File: src/rtl/instr_fetch_queue.sv
// Instruction fetch front end: sequential PC generation, one outstanding imem request, DEPTH-entry queue to decode.
// Optional same-cycle ack-to-decode bypass is enabled by defining IFQ_BYPASS_EN.
module instr_fetch_queue #(
    parameter int          DEPTH    = 4,
    parameter logic [63:0] RESET_PC = 64'h0
) (
    input  logic        clk,
    input  logic        reset,
    output logic        imem_req,
    output logic [63:0] imem_addr,
    input  logic        imem_ack,
    input  logic [31:0] imem_rdata,
    output logic        if_valid,
    output logic [31:0] if_instr,
    output logic [63:0] if_pc,
    input  logic        id_ready,
    input  logic        redirect,
    input  logic [63:0] redirect_pc,
    output logic [1:0]  fsm_state
);

    localparam int AW = (DEPTH > 1) ? $clog2(DEPTH) : 1;
    localparam int CW = AW + 1;
    localparam logic [CW-1:0] DEPTH_C = CW'(DEPTH);

    typedef enum logic [1:0] {
        IDLE = 2'd0,
        WAIT = 2'd1,
        DROP = 2'd2
    } state_t;

    state_t state, state_nxt;

    logic [63:0]   fetch_pc;
    logic [CW-1:0] count;
    logic [AW-1:0] rd_ptr, wr_ptr;
    logic [63:0]   pc_mem    [DEPTH];
    logic [31:0]   instr_mem [DEPTH];

    logic head_valid;
    logic ack_take;
    logic push;
    logic pop;

    // Decode handshake: a head entry transfers when if_valid && id_ready in the same
    // cycle (and no redirect); if_instr/if_pc hold steady while if_valid && !id_ready.
    assign head_valid = (count != '0);
    assign ack_take   = (state == WAIT) && imem_ack && !redirect;
    assign pop        = head_valid && id_ready && !redirect;

`ifdef IFQ_BYPASS_EN
    logic bypass_avail;
    logic bypass_take;
    assign bypass_avail = !head_valid && ack_take;
    assign bypass_take  = bypass_avail && id_ready;
    assign push         = ack_take && !bypass_take;
`else
    assign push         = ack_take;
`endif

    always_ff @(posedge clk) begin
        if (reset) state <= IDLE;
        else       state <= state_nxt;
    end

    always_comb begin
        state_nxt = state;
        case (state)
            IDLE: if (!redirect && (count < DEPTH_C)) state_nxt = WAIT;
            WAIT: begin
                if (imem_ack)      state_nxt = IDLE;
                else if (redirect) state_nxt = DROP;
            end
            DROP: if (imem_ack) state_nxt = IDLE;
            default: state_nxt = IDLE;
        endcase
    end

    always_comb begin
        imem_req  = (state == WAIT) || (state == DROP);
        fsm_state = state;
    end

    // Pointer, count and PC bookkeeping; a redirect flushes and wins over push/pop.
    always_ff @(posedge clk) begin
        if (reset) begin
            fetch_pc  <= RESET_PC;
            imem_addr <= RESET_PC;
            count     <= '0;
            rd_ptr    <= '0;
            wr_ptr    <= '0;
        end else begin
            if ((state == IDLE) && (state_nxt == WAIT)) imem_addr <= fetch_pc;
            if (redirect) begin
                fetch_pc <= redirect_pc & ~64'h3;
                count    <= '0;
                rd_ptr   <= '0;
                wr_ptr   <= '0;
            end else begin
                if (ack_take) fetch_pc <= fetch_pc + 64'd4;
                if (push)     wr_ptr   <= wr_ptr + AW'(1);
                if (pop)      rd_ptr   <= rd_ptr + AW'(1);
                count <= count + CW'(push) - CW'(pop);
            end
        end
    end

    always_ff @(posedge clk) begin
        if (push) begin
            pc_mem[wr_ptr]    <= fetch_pc;
            instr_mem[wr_ptr] <= imem_rdata;
        end
    end

    always_comb begin
        if_valid = head_valid;
        if_instr = head_valid ? instr_mem[rd_ptr] : 32'h0;
        if_pc    = head_valid ? pc_mem[rd_ptr]    : 64'h0;
`ifdef IFQ_BYPASS_EN
        if (bypass_avail) begin
            if_valid = 1'b1;
            if_instr = imem_rdata;
            if_pc    = fetch_pc;
        end
`endif
    end

endmodule

File: config.mk
export PLATFORM = asap7
export DESIGN_NAME = instr_fetch_queue
export DESIGN_NICKNAME = d
export VERILOG_FILES = /design/src/rtl/instr_fetch_queue.sv
export SDC_FILE = /design/constraint.sdc
export NUM_CORES = 1
export LEC_CHECK = 0
export BUFFER_PORTS_ARGS = -buffer_cell BUFx4_ASAP7_75t_R
export CAP_MARGIN = 30
export CORE_AREA = 1.2 1.2 25.9 26.1
export CORNER = WC
export CTS_CLUSTER_SIZE = 40
export DETAILED_ROUTE_END_ITERATION = 10
export DIE_AREA = 0 0 27.1 27.3
export HOLD_SLACK_MARGIN = 5.0
export PLACE_DENSITY = 0.86
export SYNTH_ARGS = -nofsm -noshare
export SYNTH_HDL_FRONTEND = slang
export SYNTH_SLANG_ARGS = --single-unit
File: constraint.sdc
# times in ps, capacitances in fF
create_clock -name clk -period 890 [get_ports clk]
set_clock_uncertainty 10 [all_clocks]
set_input_delay 267 -clock clk [delete_from_list [all_inputs] [get_ports clk]]
set_output_delay 267 -clock clk [all_outputs]
set_load 1 [all_outputs]
# Yosys cells after proc, flatten, opt, wreduce, memory -nomap -nowiden
# Memories as Yosys holds them, arrays and structs flattened. A register that Yosys moved wholly into a read port is not among the register bits.
# Cells that the tools add are included.
# word_totals
reg_bits,137
latch_bits,0
ram_bits,384
rom_bits,0
inputBits,101
out_inout_bits,164
elab_cells,45
n_memories,2
# classes
addsub,5
multipliers,0
div,0
n_lt_le_gt_ge,1
eq_ne,3
shift,0
mux,15
bitwise_logic,0
n_reduce_logical,12
# mem_list
memory,words,width,rd,rd_clocked_by_memory_dff,write_ports,line,source
pc_mem,4,64,1,1,1,37,logic [63:0] pc_mem [DEPTH];
instr_mem,4,32,1,1,1,38,logic [31:0] instr_mem [DEPTH];
# op_table
op,n
2-to-1 mux 64 bit,3
adder 64 x 3 -> 64 bit (second input constant),1
2-to-1 mux 32 bit,1
2-to-1 mux 2 bit,8
logical AND 1 bit,6
one-hot mux 2 bit (3 select lines),1
adder 2 x 1 -> 2 bit (second input constant),2
== test 2 x 1 -> 1 bit (second input constant),2
adder 3 x 1 -> 3 bit,1
less-than comparator 3 bit (second input constant),1
nonzero test 3 bit,1
subtractor 3 x 1 -> 3 bit,1
== test 2 bit (second input constant),1
zero test 2 bit,1
2-to-1 mux 1 bit,2
nonzero test 2 bit,1
OR reduction 2 bit,1
zero test 1 bit,1
logical OR 1 bit,1

# Depth between registers and ports, before layout
# Gate-level depths: netlist of the first run.
# depth
word_depth,6
mapped_depth,12

# Worst setup path before layout of the first run
# No wires, ideal clock.
# synth_path
path_kind,in2reg
from,in redirect
to,reg count[2]
setup_time_ps,28.3
t_arrival_ps,751.8
required_ps,851.7
path_slack_ps,99.9
cell_stages,12
path_buffers,4
cell_sequence,BUFx2 INVx1 AND4x1 BUFx2 BUFx2 BUFx2 NAND2x1 AOI21x1 FAx1 XNOR2x2 XNOR2x2 AND2x2
# synth_between
elab_chain_cells,4
word_cells_on_any_way,6
# synth_rtl
item,line,source
start: declaration,17,"input logic redirect,"
zero test 1 bit,"48, 49",
logical AND 1 bit,48,assign ack_take = (state == WAIT) && imem_ack && !redirect;
adder 3 x 1 -> 3 bit,103,count <= count + CW'(push) - CW'(pop);
subtractor 3 x 1 -> 3 bit,103,
end signal: assignment,103,
end: declaration,35,logic [CW-1:0] count;
# Several ways; a longest one is shown, not always the timed one.
# A chain may end at the register's enable or synchronous reset.

==> results_dict.tcl, run 1 <==
set metrics [dict create \
    area_delta_synth_final_pct 6.54 \
    start_util_pct 59.7 \
    grt_use_m3_pct 26.9 \
    outcome "finished clean" \
    routed_wl_um 8020 \
    start_kind "register" \
    io_pins 265 \
    syn-mean-instance-area_um2 0.123 \
    synth_top_area_share_pct 41.3 \
    fin_crit_ps 863 \
    die_h_um 27.3 \
    final_nets 3038 \
    htreeDepth 1 \
    dpl.hpwl_um 5220 \
    synth_area_leaders "DFFHQNx1, NAND2x1, OA21x2" \
    timing.final.crit_share_pct 96.9 \
    m3_wirelength_um 4000 \
    grt-busiest-layer "M2" \
    grt-ovfl-total 0 \
    m4_usage_pct 2.25 \
    whs_ps 87.1 \
    combPwrFrac_pct 16.3 \
    fmax_mhz 1160 \
    root_buffer "BUFx8" \
    fillCellCount 2901 \
    final_max_slew_viol_count 0 \
    ant_nets 0 \
    r2r_start "fetch_pc[10]$_SDFFE_PP0P_" \
    drc 0 \
    gp_congestion 0.571 \
    cp_max_fo 53 \
    routedWlPerCell_um 2.56 \
    wl_m4_um 953 \
    firstDrtPassIters 4 \
    max_slew.worst_pin.slew_ps 252 \
    critPathKind "reg -> out" \
    ys_seq_area_share_pct 41.3 \
    holdCritStartpoint "instr_mem[2][9]$_DFFE_PP_" \
    die_w_um 27.1 \
    multi_input_area_um2 172 \
    regArea_um2 149 \
    grt_pass1_wl_um 12300 \
    finalSetupViolCount 0 \
    io_buffer_count 258 \
    holdBufCountCts 0 \
    cts_buffer_depth 3 \
    ys_types 31 \
    critical_path_arrival_ps 586 \
    p_switching_uw 299 \
    crit_path_end_kind "output pin" \
    track_usage_pct 12.6 \
    p_per_area_nw_per_um2 3270 \
    hold_viol 0 \
    slew_headroom_pct 21.4 \
    coreArea_um2 605 \
    tns_ps 0 \
    drt_iter0_drc 773 \
    layout_commonest_cell "NAND2x1" \
    cts_tree "built" \
    gr-usage-m2_pct 29.5 \
    swShare_pct 23.8 \
    grt_max_degree 95 \
    synth-seq-cells 511 \
    vias_per_cell 8.13 \
    hold_class "reg -> reg" \
    clock_sinks 511 \
    row_count 91 \
    rsz0062_at_grt "false" \
    clkPwrFrac_pct 31.9 \
    drt-m2-wl_um 2830 \
    antenna_cells 0 \
    cts_made_buffers 28 \
    synth_top_area_cell "DFFHQNx1" \
    clk_latency_ps 148 \
    syn-cell-area_um2 361 \
    ir_worst_vdd_v 0.00161 \
    layout_common_cells "NAND2x1, DFFHQNx1, OA21x2" \
    dieArea_um2 740 \
    vias 25500 \
    grt_pass1_vias 23300 \
    yosys_warnings 1 \
    syn_inst 2943 \
    p_leak_nw 5250 \
    cts.clk_slew.worst_paths_ps 24 \
    p_int_uw 953 \
    p_seq_share_pct 51.8 \
    power.total_mw 1.26 \
    crit_required_ps 613 \
    max-cap-violations 0 \
    drive_above_1_share_pct 38.1 \
]
-- worst max-delay path, cell delays in order (launching register included) --
cell and delay (ps):
DFFHQNx3 113, INVx3 103, BUFx5 100, OA211x2 47, OA21x2 37, BUFx4 39
-- path summary, 6_finish.rpt --
path	slack [ps]	depth (start not counted)	endpoint
max	27	5	if_pc[60]
min	87	2	instr_mem[2][9]$_DFFE_PP_
max reg2reg	159	7	fetch_pc[38]$_SDFFE_PP0P_
min reg2reg	87	2	instr_mem[2][9]$_DFFE_PP_
-- state kept, by name, summed over array words and instances, names as in the netlist, named ones only --
name       cells
count          3
fetch_pc      62
fsm_state      2
imem_addr     62
instr_mem    128
pc_mem       248
rd_ptr         2
wr_ptr         2
-- cell families (layout without fill, tap and decap cells) --
family          after synthesis  count (layout)  synth area share (%)
simple gates                842             842                  20.8
compound gates              902             902                  26.3
fa+ha+maj                     1               1                0.0565
xor+xnor                     14              14                 0.622
buf+inv                     672             682                  11.0
other cells                   1               4                0.0121
flops                       511             511                  41.3
-- timing repair --
action | 4_1_cts | 5_1_grt
gates resized for setup | 0 | 0
setup endpoints to repair | 0 | 38
setup buffers | 0 | 1
hold endpoints to repair | 0 | 0
-- Yosys cell counts --
library cell and count:
NAND2x1 523, DFFHQNx1 511, OA21x2 393, BUFx2 339
INVx1 328, OA211x2 261, AO21x1 173, NOR2x1 96
AND2x2 83, OR3x1 53, OR4x1 42, AO32x1 30
AO22x1 14, OAI21x1 14, OR2x2 14, OR5x1 13
AND3x1 12, XNOR2x2 12, AOI21x1 10, AOI211x1 3
BUFx6f 3, NOR3x1 3, AND4x1 2, AOI221x1 2
BUFx3 2, XOR2x2 2, AO221x1 1, AO222x2 1
FAx1 1, NAND3x1 1, TIELOx1 1
-- cell type report --
type,count,area share (%)
Clock inverter,6,0.114
Inverter,328,3.75
Clock buffer,44,3.03
Sequential cell,511,38.7
Tie cell,4,0.0455
Timing Repair Buffer,304,8.13
Multi-Input combinational cell,1759,44.8
Tap cell,182,1.38
-- power by group through the flow --
| stage | clock network, mW | logic, mW | registers, mW |
|---|---|---|---|
| floorplan | 0 | 0.180 | 0.658 |
| global placement | 0 | 0.200 | 0.667 |
| detailed placement | 0 | 0.203 | 0.668 |
| CTS | 0.400 | 0.204 | 0.651 |
| global route | 0.416 | 0.214 | 0.654 |
| finish | 0.401 | 0.205 | 0.651 |
-- layer usage --
layer,vias up,part of all wire [%]
M7,-,0
M6,0,0.025
M5,2,3.0
M4,247,12
M3,1810,50
M2,13800,35
M1,9599,-
-- through the flow --
step,cell area [um^2],util [%],cells,setup slack [ps]
floorplan,361,-,2946,99.9
finish,385,63.6,3138,27.2
CTS,385,63.6,3137,3.19
detailed placement,373,61.6,3087,150
global route,385,63.6,3138,7.96
global placement,373,61.6,3087,152
(Power assumes the default switching activity.)
==> run 2, diff against run 1 <==
- ABC_AREA: unset -> 1
- CORE_AREA: 1.2 1.2 25.9 26.1 -> 1.2 1.2 25.8 26
- DIE_AREA: 0 0 27.1 27.3 -> 0 0 27 27.2
==> results_dict.tcl, run 2 <==
set metrics [dict create \
    clock_sinks 511 \
    p_int_uw 943 \
    ir_worst_vdd_v 0.00153 \
    gp_congestion 0.568 \
    synth-seq-cells 511 \
    ys_types 31 \
    clk_latency_ps 147 \
    holdCritStartpoint "rd_ptr[1]$_SDFFE_PP0P_" \
    async_reset_ff_share_pct 0 \
    dieArea_um2 734 \
    p_seq_share_pct 51.1 \
    place_inst 3088 \
    yosys_warnings 1 \
    outcome "finished clean" \
    combPwrFrac_pct 15.5 \
    root_buffer "BUFx8" \
    whs_ps 92.5 \
    cts_buffer_depth 3 \
    die_h_um 27.2 \
    synthFlopType "DFFHQNx1" \
    power.total_mw 1.25 \
    cp_cell_sequence "BUFx5 > AO21x1 > AO21x1 > AOI21x1 > BUFx4" \
    rsz0062_at_grt "false" \
    start_util_pct 59.5 \
    die_w_um 27 \
    antenna_cells 0 \
    syn_inst 2858 \
    cts_tree "built" \
    critical_path_arrival_ps 596 \
    layout_common_cells "AO21x1, NOR2x1, DFFHQNx1" \
    swShare_pct 24.4 \
    crit_required_ps 613 \
    row_count 91 \
    hold_path_depth 2 \
    coreArea_um2 602 \
    ys_seq_area_share_pct 41.6 \
    grt-ovfl-total 0 \
    hold_viol 0 \
    final_nets 3040 \
    ant_nets 0 \
    cts.clk_slew.worst_paths_ps 24 \
    r2r_start "count[2]$_SDFF_PP0_" \
    grt_pass1_wl_um 12500 \
    io_buffer_count 258 \
    start_kind "register" \
    rrSetupSlack_ps 264 \
    clkPwrFrac_pct 33.4 \
    syn-cell-area_um2 358 \
    cp_max_fo 63 \
    reg2reg_depth 8 \
    drc 0 \
    p_leak_nw 5080 \
    routedWlPerCell_um 2.59 \
    vias_per_cell 8.00 \
    grt_max_degree 72 \
    p_per_area_nw_per_um2 3230 \
    drive_above_1_share_pct 17.2 \
    slew_headroom_pct 14.2 \
    synth_top_area_cell "DFFHQNx1" \
    syn-mean-instance-area_um2 0.125 \
    synth_top_area_share_pct 41.6 \
    layout_commonest_cell "AO21x1" \
    critPathMaxStageDelay_ps 148 \
    synth_most_common_cell "AO21x1" \
    instances_no_fill 3142 \
    critPathBufInv 2 \
    vias 25200 \
    drt_iter0_drc 655 \
    largest_register_ffs 248 \
    r2r_end "count[1]$_SDFF_PP0_" \
    max_slew.worst_pin.slew_ps 275 \
    tns_ps 0 \
    critPathKind "reg -> out" \
    largest_register "pc_mem" \
    synth_common_cells "AO21x1, NOR2x1, DFFHQNx1" \
    synth_area_leaders "DFFHQNx1, AO21x1, NOR2x1" \
    finalSetupViolCount 0 \
    path_common_cell "AO21x1" \
    grt_pass1_vias 23100 \
    crit_family "flip-flops" \
    fin_crit_ps 873 \
    firstDrtPassIters 6 \
    max-cap-violations 0 \
    fmax_mhz 1140 \
    track_usage_pct 12.9 \
    top_regs "pc_mem x248, instr_mem x128" \
    routed_wl_um 8140 \
    dpl.hpwl_um 5700 \
    timing.final.crit_share_pct 98.1 \
    final_max_slew_viol_count 0 \
    hold_class "reg -> reg" \
    area_delta_synth_final_pct 8.38 \
    htreeDepth 1 \
    io_pins 265 \
    cts_made_buffers 28 \
    p_switching_uw 306 \
    worst_path_max_delay_cell "DFFHQNx3" \
    crit_path_end_kind "output pin" \
]
[run 2: changes by cell type in the layout (fill, tap and decap cells not counted), moves of 53 or more]
cell	delta
AND2x2	-64
AOI22x1	+53
OA211x2	-198
OA21x2	-378
INVx1	-174
AO21x1	+588
NOR2x1	+421
NAND2x1	-304
AOI21x1	+163
[run 2: power by group through the flow]
stage | clock network [mW] | logic (mW) | registers, mW
after global routing | 0.435 | 0.204 | 0.642
after detailed placement | 0 | 0.193 | 0.658
after CTS | 0.420 | 0.194 | 0.640
final | 0.419 | 0.195 | 0.640
after floorplan | 0 | 0.163 | 0.653
after global placement | 0 | 0.190 | 0.657
[run 2: stage by stage]
stage	setup slack (ps)	utilization, %	cell area [um^2]
6_report	16.6	64.5	388
5_1_grt	1.72	64.5	388
2_1_floorplan	277	-	359
3_5_place_dp	142	62.3	375
4_1_cts	3.20	64.5	388
3_3_place_gp	142	62.3	375
[run 2: cell families (layout without fill, tap and decap cells)]
family	count (synthesis)	count (layout)	synth area share, %
xor+xnor	5	5	0.224
other cells	1	4	0.0122
compound gates	1082	1082	29.4
simple gates	823	823	20.7
flops	511	511	41.6
buf+inv	435	534	8.04
fa+ha+maj	1	1	0.0569
[run 2: worst min-delay path, stage by stage, from the launching register on]
cell and delay, ps:
DFFHQNx1 80, NAND2x1 17, AND3x1 26
[run 2: metal layers]
layer | vias up | GRT usage, % | wire length (um)
M1 | 9569 | - | -
M2 | 13400 | 30.6 | 2860
M3 | 1930 | 27.2 | 3990
M4 | 219 | 2.92 | 1060
M5 | 3 | 1.98 | 221
M6 | 0 | 0 | 1
M7 | - | 0 | 0
[run 2: final cells by class]
| class | count | area [um^2] |
|---|---|---|
| Clock buffer | 41 | 11.9 |
| Clock inverter | 11 | 1.25 |
| Fill cell | 2906 | 214 |
| Inverter | 157 | 7.06 |
| Multi-Input combinational cell | 1911 | 181 |
| Sequential cell | 511 | 149 |
| Tap cell | 182 | 5.31 |
| Tie cell | 4 | 0.175 |
| Timing Repair Buffer | 325 | 33.2 |
[run 2: repair_timing]
item / in CTS / in global routing
hold endpoints to repair: 0 / 0
gates resized for setup: 3 / 1
pin swaps: 0 / 0
hold buffers: 0 / 0
setup endpoints to repair: 34 / 41
setup buffers: 0 / 2
[run 2: worst max-delay path by stage]
| stage | end | slack, ps | depth (start not counted) |
|---|---|---|---|
| after floorplan | if_pc[27] | 277 | 7 |
| after global placement | if_pc[7] | 142 | 6 |
| after detailed placement | if_instr[12] | 142 | 6 |
| after CTS | if_instr[12] | 3 | 6 |
| after global routing | if_pc[62] | 2 | 4 |
| final | if_pc[38] | 17 | 5 |
==> run 3, diff against run 2 <==
- CORE_AREA: 1.2 1.2 25.8 26 -> 1.2 1.2 26.9 27.1
- CTS_BUF_LIST: unset -> BUFx8_ASAP7_75t_R
- DIE_AREA: 0 0 27 27.2 -> 0 0 28.1 28.3
- PLACE_DENSITY: 0.86 -> 0.83
- SETUP_SLACK_MARGIN: unset -> 20.0
- clock period: 890 -> 790 ps (I/O delays scaled with it)
==> results_dict.tcl, run 3 (synthesized netlist as in run 2, its figures left out) <==
set metrics [dict create \
    slew_headroom_pct -18.7 \
    start_util_pct 54.5 \
    cts_buffer_depth 3 \
    r2r_start "count[1]$_SDFF_PP0_" \
    critical_path_arrival_ps 517 \
    rrSetupSlack_ps 251 \
    grt_use_m3_pct 24.7 \
    htreeDepth 2 \
    critPathMaxStageDelay_ps 112 \
    fillCellCount 3258 \
    max_slew.worst_pin.slew_ps 380 \
    tns_ps 0 \
    hold_path_depth 2 \
    track_usage_pct 12.1 \
    layout_common_cells "AO21x1, NOR2x1, DFFHQNx1" \
    fin_crit_ps 764 \
    largest_register "pc_mem" \
    p_per_area_nw_per_um2 3540 \
    start_kind "register" \
    final_max_slew_viol_count 29 \
    finalSetupViolCount 0 \
    grt_pass1_wl_um 12600 \
    io_buffer_count 258 \
    routedWlPerCell_um 2.55 \
    gp_congestion 0.572 \
    dieArea_um2 795 \
    ant_nets 0 \
    vias 25400 \
    coreArea_um2 658 \
    drt-m2-wl_um 3000 \
    gr-usage-m2_pct 28.6 \
    whs_ps 89.3 \
    critPathKind "reg -> out" \
    grt_pass1_vias 23300 \
    cts_tree "built" \
    cts_made_buffers 60 \
    grt-ovfl-total 0 \
    largest_register_ffs 248 \
    crit_path_end_kind "output pin" \
    fmax_mhz 1310 \
    worst_path_max_delay_cell "DFFHQNx3" \
    die_w_um 28.1 \
    holdCritStartpoint "rd_ptr[1]$_SDFFE_PP0P_" \
    vias_per_cell 7.79 \
    io_pins 265 \
    grt_max_degree 95 \
    clk_latency_ps 131 \
    drc 0 \
    grt-busiest-layer "M2" \
    wl_m4_um 1110 \
    ir_worst_vdd_v 0.00132 \
    rsz0062_at_grt "true" \
    m3_wirelength_um 4000 \
    outcome "complete, but fails checks" \
    root_buffer "BUFx8" \
    p_leak_nw 5170 \
    violations "slew limit" \
    layout_commonest_cell "AO21x1" \
    area_delta_synth_final_pct 9.94 \
    reg2reg_depth 8 \
    crit_required_ps 543 \
    drive_above_1_share_pct 18.2 \
    hold_viol 0 \
    max-cap-violations 0 \
    path_common_cell "AO21x1" \
    cts.clk_slew.worst_paths_ps 23 \
    firstDrtPassIters 4 \
    dpl.hpwl_um 5710 \
    drt_iter0_drc 526 \
    hold_class "reg -> reg" \
    m4_usage_pct 3.72 \
    antenna_cells 0 \
    final_nets 3081 \
    row_count 95 \
    cp_max_fo 72 \
    clock_sinks 511 \
    top_regs "pc_mem x248, instr_mem x128" \
    routed_wl_um 8320 \
    timing.final.crit_share_pct 96.7 \
    die_h_um 28.3 \
    cp_cell_sequence "BUFx12f > BUFx16f > AO21x1 > AO21x1 > AOI21x1 > BUFx4f" \
    r2r_end "count[1]$_SDFF_PP0_" \
]
==> run 3: cell types whose count changed in the layout (fill, tap and decap cells not counted), sizes merged <==
cell,delta
CKINVDC,-1
BUF,+38
INV,+22
==> run 3: layout make-up <==
type | count | area (um^2) | area share (%)
multi-input cells | 1911 | 181 | 45.9
flip-flops and latches | 511 | 149 | 37.8
repair buffers | 332 | 35.7 | 9.06
clock buffers | 72 | 12.6 | 3.20
inverters | 157 | 7.23 | 1.84
well taps | 238 | 6.94 | 1.76
clock inverters | 30 | 1.49 | 0.377
repair inverters | 2 | 0.190 | 0.0481
tie cells | 4 | 0.175 | 0.0444
==> run 3: worst max path at each step <==
| stage | slack (ps) | from | cells after the start | end |
|---|---|---|---|---|
| floorplan | 207 | register | 7 | if_pc[27] |
| global placement | 117 | redirect | 7 | pc_mem[3][39]$_DFFE_PP_ |
| detailed placement | 112 | redirect | 7 | pc_mem[3][35]$_DFFE_PP_ |
| CTS | 23 | register | 6 | if_pc[36] |
| global route | 17 | register | 7 | if_pc[35] |
| finish | 26 | register | 6 | if_pc[45] |
==> run 3: metal layers <==
layer	share of wire [%]	vias up
M1	-	9669
M2	36	13700
M3	48	1793
M4	13	237
M5	2.5	0
M6	0	0
M7	0	-
==> run 3: power breakdown <==
| group | switching [mW] | internal [mW] | total [mW] |
|---|---|---|---|
| Sequential | 0.0367 | 0.684 | 0.722 |
| Clock | 0.207 | 0.246 | 0.454 |
| Combinational | 0.0936 | 0.123 | 0.220 |
==> run 3: what timing repair did <==
item | in CTS | in global routing
setup buffers | 3 | 3
setup endpoints to repair | 95 | 77
gates resized for setup | 26 | 20
hold buffers | 0 | 0
cloned | 1 | 2
pin swaps | 0 | 13
==> run 3: metrics by stage <==
stage / worst slack (ps) / cell area [um^2] / util, % / power (mW) / instances
finish: 25.9 / 394 / 59.9 / 1.40 / 3257
detailed placement: 112 / 378 / 57.4 / 0.959 / 3146
floorplan: 207 / 359 / - / 0.918 / 2861
global route: 17.4 / 394 / 59.9 / 1.43 / 3257
CTS: 23.0 / 393 / 59.7 / 1.39 / 3252
global placement: 117 / 378 / 57.4 / 0.954 / 3146
==> run 3: critical path, delay by kind of cell (launching register included) <==
| kind | cells | cell delay (ps) |
|---|---|---|
| buffers and inverters | 3 | 113 |
| AO/OA/AOI/OAI | 3 | 119 |
| flip-flops | 1 | 112 |
